## src/rtl/i2c_pkg.sv

```systemverilog
// i2c_pkg: shared types and constants for the byte-level I2C master.
//   i2c_state_t   - master FSM state encoding
//   ADDR_W_DEF    - default slave address width
//   DATA_W_DEF    - default data byte width
//   RW_WRITE/READ - values of the R/W bit
//   cnt_w()       - bit counter width, wide enough for ADDR_W and DATA_W-1
package i2c_pkg;

  localparam int ADDR_W_DEF = 7;
  localparam int DATA_W_DEF = 8;

  localparam logic RW_WRITE = 1'b0;
  localparam logic RW_READ  = 1'b1;

  typedef enum logic [3:0] {
    IDLE,
    START,
    ADDR,
    ACK_ADDR,
    WR,
    ACK_WR,
    RD,
    MACK,
    STOP
  } i2c_state_t;

  // The address phase counts ADDR_W..0 (address plus R/W), data counts DATA_W-1..0.
  function automatic int cnt_w(input int aw, input int dw);
    return $clog2(((aw + 1) > dw) ? (aw + 1) : dw);
  endfunction

endpackage

```

## src/rtl/i2c_master_fsm_if.sv

```systemverilog
// i2c_master_fsm_if: host command and SDA/SCL-stage signals of the I2C master.
//   master modport - the FSM: takes data_clk, host command and sampled SDA,
//                    returns sda_oe, scl_not_ena and host status.
//   slave modport  - the surrounding logic (host, stretch stage, pad).
interface i2c_master_fsm_if
  import i2c_pkg::*;
#(
  parameter int ADDR_W = ADDR_W_DEF,
  parameter int DATA_W = DATA_W_DEF
);

  logic              data_clk;
  logic              ena;
  logic [ADDR_W-1:0] addr;
  logic              rw;
  logic [DATA_W-1:0] data_wr;
  logic              sda_in;
  logic              sda_oe;
  logic              scl_not_ena;
  logic              busy;
  logic              req_next;
  logic [DATA_W-1:0] data_rd;
  logic              ack_error;

  modport master (
    input  data_clk, ena, addr, rw, data_wr, sda_in,
    output sda_oe, scl_not_ena, busy, req_next, data_rd, ack_error
  );

  modport slave (
    output data_clk, ena, addr, rw, data_wr, sda_in,
    input  sda_oe, scl_not_ena, busy, req_next, data_rd, ack_error
  );

endinterface

```

## src/rtl/i2c_clk_edge.sv

```systemverilog
// i2c_clk_edge: rise/fall pulse generator for the data_clk phase clock.
//   clk        - system clock
//   i_data_clk - phase clock, already registered in the clk domain
//   o_rise     - one-cycle pulse on a 0->1 transition
//   o_fall     - one-cycle pulse on a 1->0 transition
module i2c_clk_edge (
  input  logic clk,
  input  logic i_data_clk,
  output logic o_rise,
  output logic o_fall
);

  logic r_dclk_q;

  // Tracks data_clk even through reset so that releasing reset while
  // data_clk is high does not produce a spurious rise.
  always_ff @(posedge clk) begin
    r_dclk_q <= i_data_clk;
  end

  assign o_rise = i_data_clk & ~r_dclk_q;
  assign o_fall = ~i_data_clk & r_dclk_q;

endmodule

```

## src/rtl/i2c_master_fsm.sv

```systemverilog
// i2c_master_fsm: byte-level I2C master sequencer driven by the data_clk phase.
//   clk, rst - system clock, synchronous active-high reset
//   bus      - i2c_master_fsm_if.master: data_clk/ena/addr/rw/data_wr/sda_in in,
//              sda_oe/scl_not_ena/busy/req_next/data_rd/ack_error out
//
// state    | meaning
// ---------+---------------------------------------------------------
// IDLE     | bus free, waiting for ena on a data_clk rise
// START    | START held; also repeated START (SDA high one cycle first)
// ADDR     | shifting address + R/W, MSB first
// ACK_ADDR | SDA released, slave acknowledges address
// WR       | shifting write byte, MSB first
// ACK_WR   | SDA released, slave acknowledges byte; host decides next
// RD       | SDA released, sampling read byte on falls
// MACK     | master ACK (continue) or NACK (last byte); host decides next
// STOP     | SDA low with SCL idle, then release for STOP
module i2c_master_fsm
  import i2c_pkg::*;
#(
  parameter int ADDR_W = ADDR_W_DEF,
  parameter int DATA_W = DATA_W_DEF
) (
  input logic              clk,
  input logic              rst,
  i2c_master_fsm_if.master bus
);

  localparam int CNT_W = cnt_w(ADDR_W, DATA_W);

  logic w_rise, w_fall;

  i2c_clk_edge u_edge (
    .clk       (clk),
    .i_data_clk(bus.data_clk),
    .o_rise    (w_rise),
    .o_fall    (w_fall)
  );

  i2c_state_t        r_state,     w_state;
  logic              r_sda_oe,    w_sda_oe;
  logic              r_scl_ne,    w_scl_ne;
  logic              r_busy,      w_busy;
  logic              r_req_next,  w_req_next;
  logic [DATA_W-1:0] r_data_rd,   w_data_rd;
  logic              r_ack_error, w_ack_error;
  logic [CNT_W-1:0]  r_bit_cnt,   w_bit_cnt;
  logic [ADDR_W:0]   r_addr_rw,   w_addr_rw;
  logic [DATA_W-1:0] r_tx,        w_tx;
  logic [DATA_W-1:0] r_rx,        w_rx;
  logic              r_rstart,    w_rstart;

  logic [CNT_W-1:0]  w_cnt_dec;
  logic              w_same;

  assign w_cnt_dec = r_bit_cnt - CNT_W'(1);
  assign w_same    = ({bus.addr, bus.rw} == r_addr_rw);

  always_comb begin
    w_state     = r_state;
    w_sda_oe    = r_sda_oe;
    w_scl_ne    = r_scl_ne;
    w_busy      = r_busy;
    w_req_next  = 1'b0;
    w_data_rd   = r_data_rd;
    w_ack_error = r_ack_error;
    w_bit_cnt   = r_bit_cnt;
    w_addr_rw   = r_addr_rw;
    w_tx        = r_tx;
    w_rx        = r_rx;
    w_rstart    = r_rstart;

    if (w_rise) begin
      case (r_state)
        IDLE: if (bus.ena) begin
          w_addr_rw = {bus.addr, bus.rw};
          w_tx      = bus.data_wr;
          w_busy    = 1'b1;
          w_sda_oe  = 1'b1;
          w_state   = START;
        end
        START: if (r_rstart) begin
          // SDA has been high for a full data_clk cycle: pull it low now.
          w_rstart  = 1'b0;
          w_sda_oe  = 1'b1;
          w_addr_rw = {bus.addr, bus.rw};
          w_tx      = bus.data_wr;
        end else begin
          w_sda_oe  = ~r_addr_rw[ADDR_W];
          w_bit_cnt = CNT_W'(ADDR_W);
          w_state   = ADDR;
        end
        ADDR: if (r_bit_cnt == '0) begin
          w_sda_oe = 1'b0;
          w_state  = ACK_ADDR;
        end else begin
          w_bit_cnt = w_cnt_dec;
          w_sda_oe  = ~r_addr_rw[w_cnt_dec];
        end
        ACK_ADDR: begin
          w_bit_cnt = CNT_W'(DATA_W - 1);
          if (r_addr_rw[0] == RW_READ) begin
            w_sda_oe = 1'b0;
            w_state  = RD;
          end else begin
            w_sda_oe = ~r_tx[DATA_W-1];
            w_state  = WR;
          end
        end
        WR: if (r_bit_cnt == '0) begin
          w_sda_oe = 1'b0;
          w_state  = ACK_WR;
        end else begin
          w_bit_cnt = w_cnt_dec;
          w_sda_oe  = ~r_tx[w_cnt_dec];
        end
        RD: if (r_bit_cnt == '0) begin
          w_data_rd = r_rx;
          // ACK only if the host will continue reading from the same slave.
          w_sda_oe  = bus.ena && w_same;
          w_state   = MACK;
        end else begin
          w_bit_cnt = w_cnt_dec;
        end
        ACK_WR, MACK: begin
          if (bus.ena && w_same) begin
            w_req_next = 1'b1;
            w_tx       = bus.data_wr;
            w_bit_cnt  = CNT_W'(DATA_W - 1);
            if (r_addr_rw[0] == RW_WRITE) begin
              w_sda_oe = ~bus.data_wr[DATA_W-1];
              w_state  = WR;
            end else begin
              w_sda_oe = 1'b0;
              w_state  = RD;
            end
          end else if (bus.ena) begin
            w_sda_oe = 1'b0;
            w_rstart = 1'b1;
            w_state  = START;
          end else begin
            w_sda_oe = 1'b1;
            w_state  = STOP;
          end
        end
        STOP: begin
          w_sda_oe = 1'b0;
          w_busy   = 1'b0;
          w_state  = IDLE;
        end
        default: w_state = IDLE;
      endcase
    end else if (w_fall) begin
      case (r_state)
        START: begin
          w_scl_ne    = 1'b0;
          w_ack_error = 1'b0;
        end
        ACK_ADDR, ACK_WR: w_ack_error = r_ack_error | bus.sda_in;
        RD:               w_rx[r_bit_cnt] = bus.sda_in;
        STOP:             w_scl_ne = 1'b1;
        default:          ;
      endcase
    end
  end

  always_ff @(posedge clk) begin
    if (rst) begin
      r_state     <= IDLE;
      r_sda_oe    <= 1'b0;
      r_scl_ne    <= 1'b1;
      r_busy      <= 1'b0;
      r_req_next  <= 1'b0;
      r_data_rd   <= '0;
      r_ack_error <= 1'b0;
      r_bit_cnt   <= CNT_W'(DATA_W - 1);
      r_addr_rw   <= '0;
      r_tx        <= '0;
      r_rx        <= '0;
      r_rstart    <= 1'b0;
    end else begin
      r_state     <= w_state;
      r_sda_oe    <= w_sda_oe;
      r_scl_ne    <= w_scl_ne;
      r_busy      <= w_busy;
      r_req_next  <= w_req_next;
      r_data_rd   <= w_data_rd;
      r_ack_error <= w_ack_error;
      r_bit_cnt   <= w_bit_cnt;
      r_addr_rw   <= w_addr_rw;
      r_tx        <= w_tx;
      r_rx        <= w_rx;
      r_rstart    <= w_rstart;
    end
  end

  assign bus.sda_oe      = r_sda_oe;
  assign bus.scl_not_ena = r_scl_ne;
  assign bus.busy        = r_busy;
  assign bus.req_next    = r_req_next;
  assign bus.data_rd     = r_data_rd;
  assign bus.ack_error   = r_ack_error;

endmodule

```

## src/flat_wrapper.sv

```systemverilog
// flat-port wrapper written by rule: the top's interface ports become plain ports
module i2c_master_fsm_flat import i2c_pkg::*;
#(
  parameter int ADDR_W = ADDR_W_DEF,
  parameter int DATA_W = DATA_W_DEF
)
  (clk, rst, bus_data_clk, bus_ena, bus_addr, bus_rw, bus_data_wr, bus_sda_in, bus_sda_oe, bus_scl_not_ena, bus_busy, bus_req_next, bus_data_rd, bus_ack_error);
  i2c_master_fsm_if #(.ADDR_W(ADDR_W), .DATA_W(DATA_W)) bus_i ();
  input logic clk;
  input logic rst;
  input wire logic [$bits(bus_i.data_clk)-1:0] bus_data_clk;
  input wire logic [$bits(bus_i.ena)-1:0] bus_ena;
  input wire logic [$bits(bus_i.addr)-1:0] bus_addr;
  input wire logic [$bits(bus_i.rw)-1:0] bus_rw;
  input wire logic [$bits(bus_i.data_wr)-1:0] bus_data_wr;
  input wire logic [$bits(bus_i.sda_in)-1:0] bus_sda_in;
  output wire logic [$bits(bus_i.sda_oe)-1:0] bus_sda_oe;
  output wire logic [$bits(bus_i.scl_not_ena)-1:0] bus_scl_not_ena;
  output wire logic [$bits(bus_i.busy)-1:0] bus_busy;
  output wire logic [$bits(bus_i.req_next)-1:0] bus_req_next;
  output wire logic [$bits(bus_i.data_rd)-1:0] bus_data_rd;
  output wire logic [$bits(bus_i.ack_error)-1:0] bus_ack_error;
  assign bus_i.data_clk = bus_data_clk;
  assign bus_i.ena = bus_ena;
  assign bus_i.addr = bus_addr;
  assign bus_i.rw = bus_rw;
  assign bus_i.data_wr = bus_data_wr;
  assign bus_i.sda_in = bus_sda_in;
  assign bus_sda_oe = bus_i.sda_oe;
  assign bus_scl_not_ena = bus_i.scl_not_ena;
  assign bus_busy = bus_i.busy;
  assign bus_req_next = bus_i.req_next;
  assign bus_data_rd = bus_i.data_rd;
  assign bus_ack_error = bus_i.ack_error;
  i2c_master_fsm #(.ADDR_W(ADDR_W), .DATA_W(DATA_W)) u_core (.clk(clk), .rst(rst), .bus(bus_i));
endmodule
```

## config.mk

```make
export PLATFORM = asap7
export DESIGN_NAME = i2c_master_fsm_flat
export DESIGN_NICKNAME = d
export VERILOG_FILES = /design/src/rtl/i2c_pkg.sv /design/src/rtl/i2c_master_fsm_if.sv /design/src/rtl/i2c_clk_edge.sv /design/src/rtl/i2c_master_fsm.sv /design/src/flat_wrapper.sv
export SDC_FILE = /design/constraint.sdc
export NUM_CORES = 1
export LEC_CHECK = 0
export BUFFER_PORTS_ARGS = -buffer_cell BUFx2_ASAP7_75t_R
export CAP_MARGIN = 40
export CORE_UTILIZATION = 60
export CORNER = WC
export CTS_CLUSTER_SIZE = 28
export DETAILED_ROUTE_END_ITERATION = 12
export GPL_TIMING_DRIVEN = 0
export PLACE_DENSITY = 0.85
export SLEW_MARGIN = 20
export SYNTH_ARGS = -nofsm -noshare
export SYNTH_HDL_FRONTEND = slang
export SYNTH_SLANG_ARGS = --single-unit
export TNS_END_PERCENT = 50
```

## constraint.sdc

```tcl
# times in ps, capacitances in fF
create_clock -name clk -period 1020 [get_ports clk]
set_input_delay 0 -clock clk [delete_from_list [all_inputs] [get_ports clk]]
set_output_delay 0 -clock clk [all_outputs]
set_load 2 [all_outputs]
```

# [Word level (Yosys, flattened, before mapping)]
# Index checks and enable logic that the tools add are counted.
[op_classes] addsub=1 order_cmp=3 eq_ne=19 muxes=43 bitwise_logic=12 n_reduce_logical=27
[ops] cell="$mux 8" count=5
[ops] cell="$mux 4" count=7
[ops] cell="$pmux 4 s7" count=1
[ops] cell="$pmux 8 s3" count=1
[ops] cell="$eq 4x3->1 const B" count=4
[ops] cell="$pmux 8 s2" count=1
[ops] cell="$reduce_and 3->1" count=5
[ops] cell="$mux 1" count=14
[ops] cell="$pmux 3 s4" count=1
[ops] cell="$reduce_and 4->1" count=3
[ops] cell="$ne 2x1->1 const B" count=5
[ops] cell="$ne 2x2->1 const B" count=5
[ops] cell="$reduce_and 5->1" count=2
[ops] cell="$reduce_bool 2->1" count=5
[ops] cell="$mux 3" count=3
[ops] cell="$not 1->1" count=9
[ops] cell="$bwmux 8" count=1
[ops] cell="$eq 4x2->1 const B" count=2
[ops] cell="$eq 8x8->1" count=1
[ops] cell="$lt 3x4->1 const B" count=2
[ops] cell="$pmux 1 s2" count=4
[ops] cell="$pmux 1 s8" count=1
[ops] cell="$reduce_bool 8->1" count=1
[ops] cell="$bmux 1 s3" count=2
[ops] cell="16 further kinds" count=20
[totals] ff_bits=46 output_inout_bits=13 wordCells=118

# [Logic depth before layout (Yosys ltp)]
# Gate-level depths: netlist of the first run.
[depth] word_depth=6 ltp_mapped=11 ltp_nobuf=6

# [Cells and area by module]
# A second synthesis of the first run with hierarchy kept.
[unflattened] cells_unflattened=311 area_unflattened_um2=38.287
[by_module_without_submodules] mod="i2c_master_fsm" instances=1 cells_each=308 area_each_um2=37.762
[by_module_without_submodules] mod="i2c_clk_edge" instances=1 cells_each=3 area_each_um2=0.525

# [Worst setup path before layout of the first run]
# OpenSTA, ideal clock, no wires.
[synth_timing] path_type="flip-flop to flip-flop" start="reg u_core.r_state[0]" end="reg u_core.r_tx[6]" setup_ps=26.8 arrival_ps=473.1 setup_slack_ps=520.1 stages_incl_launch_ff=12 cell_sequence="DFFHQNx1 > BUFx6f > AND4x2 > AO21x1 > OR5x1 > BUFx6f > AO21x1 > BUFx6f > BUFx12f > NAND2x1 > OA211x2 > BUFx6f"
[synth_via] elab_chain_len=4 elab_cells_between_ends=11 cone_classes="6 x eq/ne; 1 x mux; 4 x reduce/logical"
[synth_lines] element="start, declared" line="i2c_master_fsm.sv:39" source="i2c_state_t r_state, w_state;"
[synth_lines] element="start signal, assigned" line="i2c_master_fsm.sv:181" source="r_state <= w_state;"
[synth_lines] element="$eq 4x3->1" line="i2c_master_fsm.sv:73" source="case (r_state)"
[synth_lines] element="$reduce_or 2->1" line="i2c_master_fsm.sv:73"
[synth_lines] element="$ne 2x1->1 (no line) or $reduce_bool 3->1 (tied branches)"
[synth_lines] element="$reduce_and 5->1 (no line)"
[synth_lines] element="end signal, assigned" line="i2c_master_fsm.sv:190" source="r_tx <= w_tx;"
[synth_lines] element="end, declared" line="i2c_master_fsm.sv:48" source="logic [DATA_W-1:0] r_tx, w_tx;"
# Several ways; a longest one is shown, not always the timed one.
# A chain may end at the register's enable or synchronous reset.

# [Worst setup path after layout of the first run]
# Same ends and word-level chain as after synthesis.

==> Flow_metrics.wiki, run 1 <==
{| class="wikitable"
! Metric !! Value
|-
| Status || finished clean
|-
| M2 WL || 260 um
|-
| Async SR Flop Fraction || 0%
|-
| Critical path, cell by cell || BUFx6f -> AND4x2 -> AO21x1 -> OR5x1 -> BUFx6f -> AO21x1 -> BUFx6f -> BUFx12f -> NAND2x1 -> OA211x2 -> BUFx6f
|-
| Wire length on M4 || 82 um
|-
| Post-route setup TNS || 0 ps
|-
| Root buf cell || BUFx2
|-
| Syn-to-layout area delta || 17.6%
|-
| Final RePlAce weighted congestion || 0.571
|-
| Share of Yosys cell area claimed by the top area cell type || 33.5%
|-
| Count of different cell masters after synthesis || 31
|-
| Clock Tree Buf Depth || 2
|-
| Die width || 10.2 um
|-
| Final hold slack || 5.25 ps
|-
| Effective utilization at floorplan || 63.1%
|-
| Die footprint || 103 sq um
|-
| Synth area leaders || DFFHQNx1 (33%), OA211x2 (11%), NAND2x1 (8.7%), BUFx2 (6.9%), BUFx6f (4.7%)
|-
| M3 Usage GRT || 20.3%
|-
| Startpoint of the lowest-slack register-to-register path || u_core.r_state[0]
|-
| Largest incremental delay on the critical path || 93 ps
|-
| Maximum clock skew at final layout || 9.52 ps
|-
| Final HPWL from detailed placement || 553 um
|-
| Type of the worst setup path || reg2reg
|-
| Iter 0 DRT Violations || 106
|-
| R2R Path End || u_core.r_tx[6]
|-
| Total power draw || 90.7 uW
|-
| M4 GRT Util || 2.98%
|-
| Total power per unit cell area || 1930 mW/mm^2
|-
| Synthesized area per cell || 0.124 sq um
|-
| Tightest Pin Transition || 102 ps
|-
| Wirelength, routed || 747 um
|-
| Placement Rows || 29
|-
| Flip-flop cell with the highest count after synthesis || DFFHQNx1
|-
| Slew headroom || 68.0%
|-
| Placeable core region || 63.4 sq um
|-
| Startpoint kind of the worst setup timing path || register
|-
| CP Data Arrival Time || 611 ps
|-
| Top-count cell post-synth || DFFHQNx1
|-
| Kind of cell adding the most delay to the critical path || buffers and inverters
|-
| Count of mapped cells out of synthesis || 322
|-
| Top achievable clock speed || 1.84 GHz
|-
| Flop and latch count out of synthesis || 46
|-
| RSZ-0062 raised after global routing || false
|-
| M3 Wirelength || 385 um
|-
| Drt pass-1 iters || 4
|-
| Setup violators final || 0
|-
| Number of synthesis warnings || 1
|-
| Buffering stage count on the worst path with inverters included || 5
|-
| Clk sinks || 46
|-
| Boundary Pins || 34
|-
| CTS Buf Count || 5
|-
| Final Critical Period || 544 ps
|-
| H-Tree Depth || 2
|-
| Worst skew pair latency || 86 ps
|-
| Static Leak || 684 nW
|-
| Final-layout fill cell count || 323
|-
| Max-slew violation count || 0
|-
| Sequential element share of the synthesized area || 33.5%
|-
| Maximum number of pins on one net before global-route repair || 15
|-
| DRC violations left || 0
|-
| Via count of the first global-routing pass || 2824
|-
| Net count reported at finish || 408
|-
| Layout cell share with drive strength beyond 1 || 50.0%
|-
| Global Route Usage Sum || 9.42%
|-
| WP depth || 11
|-
| Number of antenna-violating nets in the routed design || 0
|-
| Wire length of the first global-routing pass || 1250 um
|-
| Depth of the worst hold-timing path || 5
|-
| Cell type with the highest occurrence count on the critical path || BUFx6f
|-
| Startpoint of the tightest hold check path || rst
|-
| Most used routing layer in global routing || M3
|-
| Netlist area before placement || 40.1 sq um
|-
| CTS tree || built
|-
| Detailed-route vias per instance || 6.67
|-
| Biggest fanout along the worst timing path || 10
|-
| Required arrival time at the worst endpoint || 1087 ps
|-
| Worst R2R Path Depth || 11
|-
| Clock transition at the register clock pins on the worst setup and hold paths after CTS || 68 ps
|-
| Total via count in the routed design || 2977
|-
| Biggest area consumer among synthesized cells || DFFHQNx1
|-
| Synth top cells by count || DFFHQNx1 (46), NAND2x1 (40), BUFx2 (38)
|-
| Worst R2R Setup Slack || 476 ps
|-
| Total count of hold-check failures in the final report || 0
|-
| Class of the tightest hold or removal check || in2reg
|-
| Setup Buffers After CTS || 0
|-
| Nets in the synthesized netlist || 343
|-
| Gr ovfl total || 0
|-
| M2 routing resource usage after global routing || 20.0%
|-
| Routed length per instance || 1.67 um
|-
| Maximum vdd ir drop || 0.628 mV
|-
| # Max-Cap Violations || 0
|-
| Final period util || 53.3%
|-
| Crit end category || register
|-
| Diodes inserted || 0
|-
| Crit path max-delay cell type || DFFHQNx1
|-
| IO buf count || 32
|-
| Vertical extent of the die || 10.2 um
|-
| Destination of the worst hold path || u_core.bus.ack_error
|}
[stage by stage]
stage / cell area [sq um] / setup WS [ps] / util (%) / cells
after global placement: 44.1 / 495 / 69.5 / 412
after global routing: 47.1 / 464 / 74.3 / 446
after floorplan: 40.1 / 520 / - / 322
after detailed placement: 44.1 / 496 / 69.5 / 412
after CTS: 47.0 / 478 / 74.1 / 445
final: 47.1 / 476 / 74.3 / 446
[cells in the final DEF (no fill, tap or decap), drive strengths merged, types with 9 or more instances in the layout]
cell and instances:
BUF 118, OA211 37, DFFHQN 46, OR2 9, AND4 9, OA21 11, NAND2 40, AO21 15
OR3 16, INV 30
[worst min-delay path: cells and delay by family]
| family | cells | cell delay (ps) |
|---|---|---|
| buffers and inverters | 4 | 94 |
| and+or+nand+nor | 1 | 28 |
[per-layer routing]
| layer | vias to the layer above | part of all wire [%] |
|---|---|---|
| M7 | - | 0 |
| M6 | 0 | 0 |
| M5 | 0 | 2.5 |
| M4 | 27 | 11 |
| M3 | 187 | 52 |
| M2 | 1544 | 35 |
| M1 | 1219 | - |
[sequential cells by signal, indices dropped and copies added (netlist names), 3 cells and up]
| register | cells |
|---|---|
| u_core.r_rx | 8 |
| u_core.r_state | 4 |
| u_core.r_addr_rw | 8 |
| u_core.r_tx | 8 |
| u_core.r_bit_cnt | 3 |
| u_core.bus.data_rd | 8 |
[cell families after synthesis]
| family | after synthesis | share of synthesized area (%) |
|---|---|---|
| buf+inv | 82 | 15.6 |
| compound gates | 83 | 23.7 |
| xor+xnor | 8 | 3.20 |
| simple gates | 103 | 24.0 |
| flops | 46 | 33.5 |
[power breakdown]
group          total [mW]  internal (mW)  switching, mW  leakage [nW]
Clock              0.0302         0.0163         0.0139          20.7
Combinational      0.0155        0.00873        0.00621           541
Sequential         0.0450         0.0436        0.00129           122
[area by class of cell]
| class | instances | area (sq um) | share of cell area, % |
|---|---|---|---|
| plain buffers | 52 | 4.93 | 10.5 |
| clock buffers | 8 | 1.12 | 2.38 |
| inverters | 30 | 1.31 | 2.79 |
| multi-input cells | 194 | 20.4 | 43.3 |
| flip-flops and latches | 46 | 13.4 | 28.5 |
| well taps | 58 | 1.69 | 3.59 |
| repair buffers | 58 | 4.23 | 8.98 |
[worst max path at each step]
| stage | start | endpoint |
|---|---|---|
| 2_1_floorplan | u_core.r_state[0] | u_core.r_tx[6] |
| 3_3_place_gp | u_core.r_state[1] | u_core.r_tx[7] |
| 3_5_place_dp | u_core.r_state[1] | u_core.r_tx[6] |
| 4_1_cts | u_core.r_state[0] | u_core.r_tx[6] |
| 5_1_grt | u_core.r_state[0] | u_core.r_tx[6] |
| 6_report | u_core.r_state[0] | u_core.r_tx[6] |
[timing repair]
item	4_1_cts	5_1_grt
hold endpoints to repair	33	1
gates resized for setup	0	0
hold buffers	25	1
No activity file was read; power rests on OpenSTA's default activity.
==> run 2: changes to the inputs <==
--- a/config.mk
+++ b/config.mk
@@ -5,14 +5,15 @@
 export SDC_FILE = /design/constraint.sdc
 export NUM_CORES = 1
 export LEC_CHECK = 0
+export ABC_AREA = 1
 export BUFFER_PORTS_ARGS = -buffer_cell BUFx2_ASAP7_75t_R
 export CAP_MARGIN = 40
-export CORE_UTILIZATION = 60
+export CORE_UTILIZATION = 53
 export CORNER = WC
 export CTS_CLUSTER_SIZE = 28
 export DETAILED_ROUTE_END_ITERATION = 12
 export GPL_TIMING_DRIVEN = 0
-export PLACE_DENSITY = 0.85
+export PLACE_DENSITY = 0.8
 export SLEW_MARGIN = 20
 export SYNTH_ARGS = -nofsm -noshare
 export SYNTH_HDL_FRONTEND = slang
==> constraint.sdc (replaced) <==
# times in ps, capacitances in fF
create_clock -name clk -period 490 [get_ports clk]
set_input_delay 0 -clock clk [delete_from_list [all_inputs] [get_ports clk]]
set_output_delay 0 -clock clk [all_outputs]
set_load 2 [all_outputs]
==> run 2 against run 1 <==
Compared with the run above: final cell count grew 12%; register-to-register slack worse by 460 ps; sequential share of layout area decreased by 1.4 points; flip-flop and latch count did not move; core utilization fell by 8.4 points; combinational power increased to 3.1 times the previous value; largest power group unchanged.
==> Flow_metrics.wiki, run 2 <==
{| class="wikitable"
! Metric !! Value
|-
| Diodes inserted || 0 (unchanged)
|-
| CP Data Arrival Time || 534 ps (-76 ps)
|-
| Top achievable clock speed || 2.13 GHz (+16%)
|-
| Vertical extent of the die || 10.7 um (+5.5%)
|-
| Wire length of the first global-routing pass || 1290 um (+3.3%)
|-
| Biggest fanout along the worst timing path || 10 (unchanged)
|-
| Slew headroom || 68.7% (+0.71 points)
|-
| Die footprint || 115 sq um (+11%)
|-
| Flip-flop cell with the highest count after synthesis || DFFHQNx1
|-
| RSZ-0062 raised after global routing || false
|-
| Sequential element share of the synthesized area || 33.2% (-0.27 points)
|-
| Startpoint of the tightest hold check path || bus_data_wr[2]
|-
| Total power draw || 195 uW (+120%)
|-
| Root buf cell || BUFx2
|-
| Boundary Pins || 34 (unchanged)
|-
| Global Route Usage Sum || 8.68% (-0.74 points)
|-
| Class of the tightest hold or removal check || in2reg
|-
| Gr ovfl total || 0 (unchanged)
|-
| Post-route setup TNS || 0 ps (unchanged)
|-
| Most common library cell in the layout ignoring fill and taps || BUFx2
|-
| Post-Place Cell Area || 44.6 sq um (+1.1%)
|-
| Final RePlAce weighted congestion || 0.586 (+2.6%)
|-
| Clk sinks || 46 (unchanged)
|-
| Die width || 10.7 um (+5.5%)
|-
| Register area || 13.4 sq um (unchanged)
|-
| Critical path, cell by cell || BUFx3 -> INVx1 -> NOR2x1 -> INVx1 -> OR3x1 -> BUFx3 -> BUFx6f -> NAND2x1 -> OA211x2 -> BUFx2
|-
| Worst setup path startpoint || u_core.r_bit_cnt[2]
|-
| Biggest area consumer among synthesized cells || DFFHQNx1
|-
| Effective utilization at floorplan || 53.7% (-9.4 points)
|-
| Total via count in the routed design || 3096 (+4.0%)
|-
| Total count of hold-check failures in the final report || 0 (unchanged)
|-
| Max-slew violation count || 0 (unchanged)
|-
| Wirelength, routed || 765 um (+2.4%)
|-
| Final-layout fill cell count || 398 (+23%)
|-
| CTS Buf Count || 5 (unchanged)
|-
| Count of mapped cells out of synthesis || 342 (+6.2%)
|-
| # Max-Cap Violations || 0 (unchanged)
|-
| Net count reported at finish || 454 (+11%)
|-
| Maximum clock skew at final layout || 9.37 ps (-0.154 ps)
|-
| Flop and latch count out of synthesis || 46 (unchanged)
|-
| Drt pass-1 iters || 4 (unchanged)
|-
| Type of the worst setup path || reg2reg
|-
| H-Tree Depth || 2 (unchanged)
|-
| Crit path max-delay cell type || DFFHQNx1
|-
| Synthesized area per cell || 0.118 sq um (-5.1%)
|-
| Crit end category || register
|-
| Startpoint of the lowest-slack register-to-register path || u_core.r_bit_cnt[2]
|-
| Startpoint kind of the worst setup timing path || register
|-
| Netlist area before placement || 40.4 sq um (+0.80%)
|-
| Maximum number of pins on one net before global-route repair || 15 (unchanged)
|-
| Synth area leaders || DFFHQNx1 (33%), NAND2x1 (10%), INVx1 (5.9%), NOR2x1 (5.9%), OA211x2 (5.8%)
|-
| Largest incremental delay on the critical path || 88 ps (-6 ps)
|-
| Final Critical Period || 469 ps (-74.5 ps)
|-
| DRC violations left || 0 (unchanged)
|-
| Area occupied by multi-input gates || 22.1 sq um (+8.3%)
|-
| Final standard cell area without fillers || 49.5 sq um (+5.0%)
|-
| Nets in the synthesized netlist || 363 (+5.8%)
|-
| Async SR Flop Fraction || 0% (unchanged)
|-
| Number of antenna-violating nets in the routed design || 0 (unchanged)
|-
| Required arrival time at the worst endpoint || 555 ps (-532 ps)
|-
| Buffering stage count on the worst path with inverters included || 6 (+1)
|-
| Kind of cell adding the most delay to the critical path || buffers and inverters
|-
| Total power per unit cell area || 3950 mW/mm^2 (+100%)
|-
| Setup violators final || 0 (unchanged)
|-
| Via count of the first global-routing pass || 3002 (+6.3%)
|-
| Layout cell share with drive strength beyond 1 || 40.6% (-9.4 points)
|-
| Top-count cell post-synth || INVx1
|-
| Syn-to-layout area delta || 22.5%
|-
| Number of synthesis warnings || 1 (unchanged)
|-
| Share of Yosys cell area claimed by the top area cell type || 33.2% (-0.27 points)
|-
| IO buf count || 32 (unchanged)
|-
| Tightest Pin Transition || 100 ps (-2.28 ps)
|-
| Status || finished clean
|-
| Maximum vdd ir drop || 1.46 mV (+130%)
|-
| Detailed-route vias per instance || 6.22 (-6.9%)
|-
| Final period util || 95.7% (+42 points)
|-
| Iter 0 DRT Violations || 74 (-30%)
|-
| Final HPWL from detailed placement || 551 um (-0.45%)
|-
| Worst skew pair latency || 85 ps (about the same)
|-
| Routed length per instance || 1.54 um (-8.3%)
|-
| Placement Rows || 32 (+10%)
|-
| Placeable core region || 75.1 sq um (+18%)
|-
| Static Leak || 661 nW (-3.4%)
|-
| Clock Tree Buf Depth || 2 (unchanged)
|-
| Synth top cells by count || INVx1 (54), DFFHQNx1 (46), NAND2x1 (46)
|-
| Commonest cells after routing, fill and taps aside || BUFx2 (106), INVx1 (54), NAND2x1 (46), DFFHQNx1 (46), NOR2x1 (26)
|-
| Clock transition at the register clock pins on the worst setup and hold paths after CTS || 68 ps (about the same)
|-
| CTS tree || built
|-
| Count of different cell masters after synthesis || 26 (-16%)
|}
-- run 2: cell count changes in the layout (fill, tap and decap cells not counted), sizes merged, moves of 8 or more --
cell,delta
AND4,-8
AO21,+9
INV,+25
NOR2,+26
OR3,-9
OR2,-9
OA211,-17
AOI21,+14
NAND2,+9
OAI21,+11
-- run 2: worst paths after layout --
check / to / slack (ps) / cells after the start
worst max-delay path: u_core.bus.data_rd[4] / 21 / 10
worst min-delay path: u_core.r_tx[2] / 10 / 6
worst max register to register: u_core.bus.data_rd[4] / 21 / 10
worst min register to register: u_core.r_tx[3] / 75 / 1
-- run 2: metrics by stage --
stage	util (%)	worst slack (ps)	hold slack, ps	cells
6_report	65.8	20.9	9.71	498
5_1_grt	65.8	2.14	6.46	498
4_1_cts	65.3	0.868	7.52	495
3_5_place_dp	59.3	-13.1	14.2	438
3_3_place_gp	59.3	-7.10	14.0	438
2_1_floorplan	-	38.3	-16.0	342
-- run 2: area by class of cell --
| cell class | instances | area share (%) |
|---|---|---|
| multi-input combinational | 212 | 44.7 |
| inverter | 54 | 4.78 |
| timing repair buffer | 84 | 12.7 |
| tap | 64 | 3.77 |
| clock inverter | 1 | 0.147 |
| sequential | 46 | 27.1 |
| clock buffer | 7 | 1.56 |
| buffer | 30 | 5.25 |
-- run 2: timing repair --
item,in CTS,in global routing
setup buffers,3,3
hold endpoints to repair,30,0
hold buffers,46,0
pin swaps,0,1
endpoints found under the setup margin,16,2
resized for setup,0,2
-- run 2: layer usage --
metal | wire length (um) | GRT usage [%] | part of all wire (%) | vias up
M4 | 50 | 1.84 | 6.5 | 37
M2 | 285 | 18.3 | 37 | 1637
M7 | 0 | 0 | 0 | -
M1 | - | - | - | 1268
M5 | 31 | 2.78 | 4.1 | 0
M3 | 397 | 19.1 | 52 | 154
M6 | 0 | 0 | 0 | 0
-- run 2: power breakdown --
part | leakage [nW] | internal (mW) | switching, mW
clock | 14.3 | 0.0224 | 0.0287
combinational | 524 | 0.0230 | 0.0248
sequential | 122 | 0.0927 | 0.00295
-- run 2: worst reg2reg max path, stage delays in order (launching register included) --
cell and delay (ps):
DFFHQNx1 88, BUFx3 44, INVx1 38, NOR2x1 32, INVx1 29, OR3x1 52
BUFx3 43, BUFx6f 38, NAND2x1 18, OA211x2 42, BUFx2 26
-- run 2: cell families (layout without fill, tap and decap cells) --
kind of cell | after synthesis | count (layout) | synth area share, %
AO/OA/AOI/OAI | 91 | 91 | 24.8
XOR/XNOR | 8 | 8 | 3.18
buffers and inverters | 84 | 176 | 12.2
flip-flops | 46 | 46 | 33.2
AND/OR/NAND/NOR | 113 | 113 | 26.5
==> run 3: changes to the inputs <==
--- a/config.mk
+++ b/config.mk
@@ -8,12 +8,12 @@
 export ABC_AREA = 1
 export BUFFER_PORTS_ARGS = -buffer_cell BUFx2_ASAP7_75t_R
 export CAP_MARGIN = 40
-export CORE_UTILIZATION = 53
+export CORE_UTILIZATION = 59
 export CORNER = WC
 export CTS_CLUSTER_SIZE = 28
 export DETAILED_ROUTE_END_ITERATION = 12
 export GPL_TIMING_DRIVEN = 0
-export PLACE_DENSITY = 0.8
+export PLACE_DENSITY = 0.84
 export SLEW_MARGIN = 20
 export SYNTH_ARGS = -nofsm -noshare
 export SYNTH_HDL_FRONTEND = slang
==> constraint.sdc (replaced) <==
# times in ps, capacitances in fF
create_clock -name clk -period 530 [get_ports clk]
set_input_delay 0 -clock clk [delete_from_list [all_inputs] [get_ports clk]]
set_output_delay 0 -clock clk [all_outputs]
set_load 2 [all_outputs]
==> run 3 against run 2 <==
Compared with the run above: maximum frequency decreased by 8.3%; sequential power decreased by 7.4%; worst setup slack got worse by 2.6 ps; clock power grew 12%; worst hold slack got worse by 1.9 ps; cell area down 0.80%; clock skew barely moved; wire length decreased by 3.4%; via count is 3.6% lower; critical path depth fell by 3; largest cell class unchanged.
==> Flow_metrics.wiki, run 3 (synthesized netlist as in run 2, its figures left out) <==
{| class="wikitable"
! Metric !! Value
|-
| Global Route Usage Sum || 8.88% (+0.20 points)
|-
| Clk sinks || 46 (unchanged)
|-
| H-Tree Depth || 2 (unchanged)
|-
| Final Critical Period || 512 ps (+42.6 ps)
|-
| Total via count in the routed design || 2983 (-3.6%)
|-
| Post-Place Cell Area || 44.5 sq um (-0.26%)
|-
| Wire length of the first global-routing pass || 1260 um (-2.4%)
|-
| Root buf cell || BUFx2
|-
| Detailed-route vias per instance || 6.09 (-2.1%)
|-
| Worst skew pair latency || 86 ps (about the same)
|-
| CP Data Arrival Time || 579 ps (+44 ps)
|-
| Clock transition at the register clock pins on the worst setup and hold paths after CTS || 70 ps (+2 ps)
|-
| Crit end category || register
|-
| Worst R2R Path Depth || 7 (-3)
|-
| Tightest Pin Transition || 199 ps (+99.1 ps)
|-
| DRC violations left || 0 (unchanged)
|-
| Effective utilization at floorplan || 60.7% (+7.0 points)
|-
| # Max-Cap Violations || 0 (unchanged)
|-
| Post-route setup TNS || 0 ps (unchanged)
|-
| Static Leak || 652 nW (-1.3%)
|-
| Number of antenna-violating nets in the routed design || 0 (unchanged)
|-
| Most common library cell in the layout ignoring fill and taps || BUFx2
|-
| Final period util || 96.5% (+0.81 points)
|-
| Startpoint kind of the worst setup timing path || register
|-
| Wirelength, routed || 739 um (-3.4%)
|-
| Layout cell share with drive strength beyond 1 || 39.8% (-0.79 points)
|-
| IO buf count || 32 (unchanged)
|-
| Syn-to-layout area delta || 21.5%
|-
| Total count of hold-check failures in the final report || 0 (unchanged)
|-
| CTS tree || built
|-
| Maximum vdd ir drop || 1.47 mV (+0.62%)
|-
| Max-slew violation count || 0 (unchanged)
|-
| Placeable core region || 66.5 sq um (-11%)
|-
| CTS Buf Count || 5 (unchanged)
|-
| R2R Path End || u_core.r_addr_rw[5]
|-
| Total power draw || 189 uW (-3.0%)
|-
| Final standard cell area without fillers || 49.1 sq um (-0.80%)
|-
| Class of the tightest hold or removal check || in2reg
|-
| Required arrival time at the worst endpoint || 597 ps (+42 ps)
|-
| Placement Rows || 30 (-6.3%)
|-
| Type of the worst setup path || reg2reg
|-
| Vertical extent of the die || 10.3 um (-4.2%)
|-
| Post-place setup slack || 32.8 ps (+46.0 ps)
|-
| Worst R2R Setup Slack || 18 ps (-3 ps)
|-
| Worst Slack Setup Final || 18.3 ps (-2.59 ps)
|-
| Via count of the first global-routing pass || 2950 (-1.7%)
|-
| Slew headroom || 37.7% (-31 points)
|-
| Drt pass-1 iters || 4 (unchanged)
|-
| Gr ovfl total || 0 (unchanged)
|-
| Commonest cells after routing, fill and taps aside || BUFx2 (105), INVx1 (54), NAND2x1 (46), DFFHQNx1 (46), NOR2x1 (27)
|-
| Setup violators final || 0 (unchanged)
|-
| Worst setup path startpoint || u_core.r_state[2]
|-
| RSZ-0062 raised after global routing || false
|-
| Diodes inserted || 0 (unchanged)
|-
| Biggest fanout along the worst timing path || 10 (unchanged)
|-
| CTS-repair resized insts || 0 (unchanged)
|-
| Die footprint || 106 sq um (-8.3%)
|-
| Worst setup path endpoint || u_core.r_addr_rw[5]
|-
| Boundary Pins || 34 (unchanged)
|-
| Maximum clock skew at final layout || 9.39 ps (+0.0174 ps)
|-
| Routed length per instance || 1.51 um (-1.8%)
|-
| Final RePlAce weighted congestion || 0.584 (-0.36%)
|-
| Iter 0 DRT Violations || 81 (+9.5%)
|-
| Net count reported at finish || 450 (-0.88%)
|-
| Maximum number of pins on one net before global-route repair || 16 (+1)
|-
| Status || finished clean
|-
| Startpoint of the lowest-slack register-to-register path || u_core.r_state[2]
|-
| Die width || 10.3 um (-4.2%)
|-
| Top achievable clock speed || 1.95 GHz (-8.3%)
|-
| Final HPWL from detailed placement || 550 um (about the same)
|-
| Clock Tree Buf Depth || 2 (unchanged)
|-
| Total power per unit cell area || 3860 mW/mm^2 (-2.2%)
|}
[run 3: worst min path at each step]
stage / end / slack [ps] / cells after the start / from
4_1_cts: u_core.r_tx[0] / 7 / 6 / bus_data_wr[0]
2_1_floorplan: u_core.u_edge.r_dclk_q / -16 / 0 / bus_data_clk
6_report: u_core.r_addr_rw[1] / 8 / 5 / bus_addr[0]
3_3_place_gp: u_core.u_edge.r_dclk_q / 14 / 1 / bus_data_clk
3_5_place_dp: u_core.u_edge.r_dclk_q / 14 / 1 / bus_data_clk
5_1_grt: u_core.r_tx[0] / 6 / 6 / bus_data_wr[0]
[run 3: timing repair]
item                       CTS  global route
hold endpoints to repair    31             0
setup endpoints to repair    0             3
hold buffers                46             0
setup buffers                0             2
[run 3: layout make-up]
| type | instances | area (sq um) |
|---|---|---|
| Clock inverter | 1 | 0.102 |
| Fill cell | 342 | 17.4 |
| Inverter | 54 | 2.36 |
| Timing Repair Buffer | 80 | 5.83 |
| Tap cell | 60 | 1.75 |
| Buffer | 30 | 2.57 |
| Multi-Input combinational cell | 212 | 22.0 |
| Sequential cell | 46 | 13.4 |
| Clock buffer | 7 | 1.01 |
[run 3: stage by stage]
step	util [%]	cells	hold WS, ps
after CTS	73.6	488	6.57
final	73.8	490	7.85
after global placement	66.9	434	14.0
after global routing	73.8	490	5.70
after floorplan	-	342	-16.0
after detailed placement	66.9	434	14.0
[run 3: where the power goes]
group	internal [mW]	switching [mW]	total, mW	leakage (nW)
Sequential	0.0858	0.00280	0.0887	122
Clock	0.0298	0.0276	0.0574	20.6
Combinational	0.0203	0.0225	0.0433	510
Total	0.136	0.0529	0.189	652
[run 3: critical path, cell delays in order, from the launching register on]
cell      delay (ps)
DFFHQNx1         122
AND2x4            51
NAND2x1           36
NOR2x2            46
AOI211x1         102
BUFx6f            66
OA211x2           42
BUFx3             25
[run 3: layer usage]
metal	track usage [%]	wire length [um]	part of all wire (%)
M2	18.9	283	38
M6	0	0	0
M5	2.88	28	3.8
M3	18.9	379	51
M7	0	0	0
M4	2.25	47	6.4
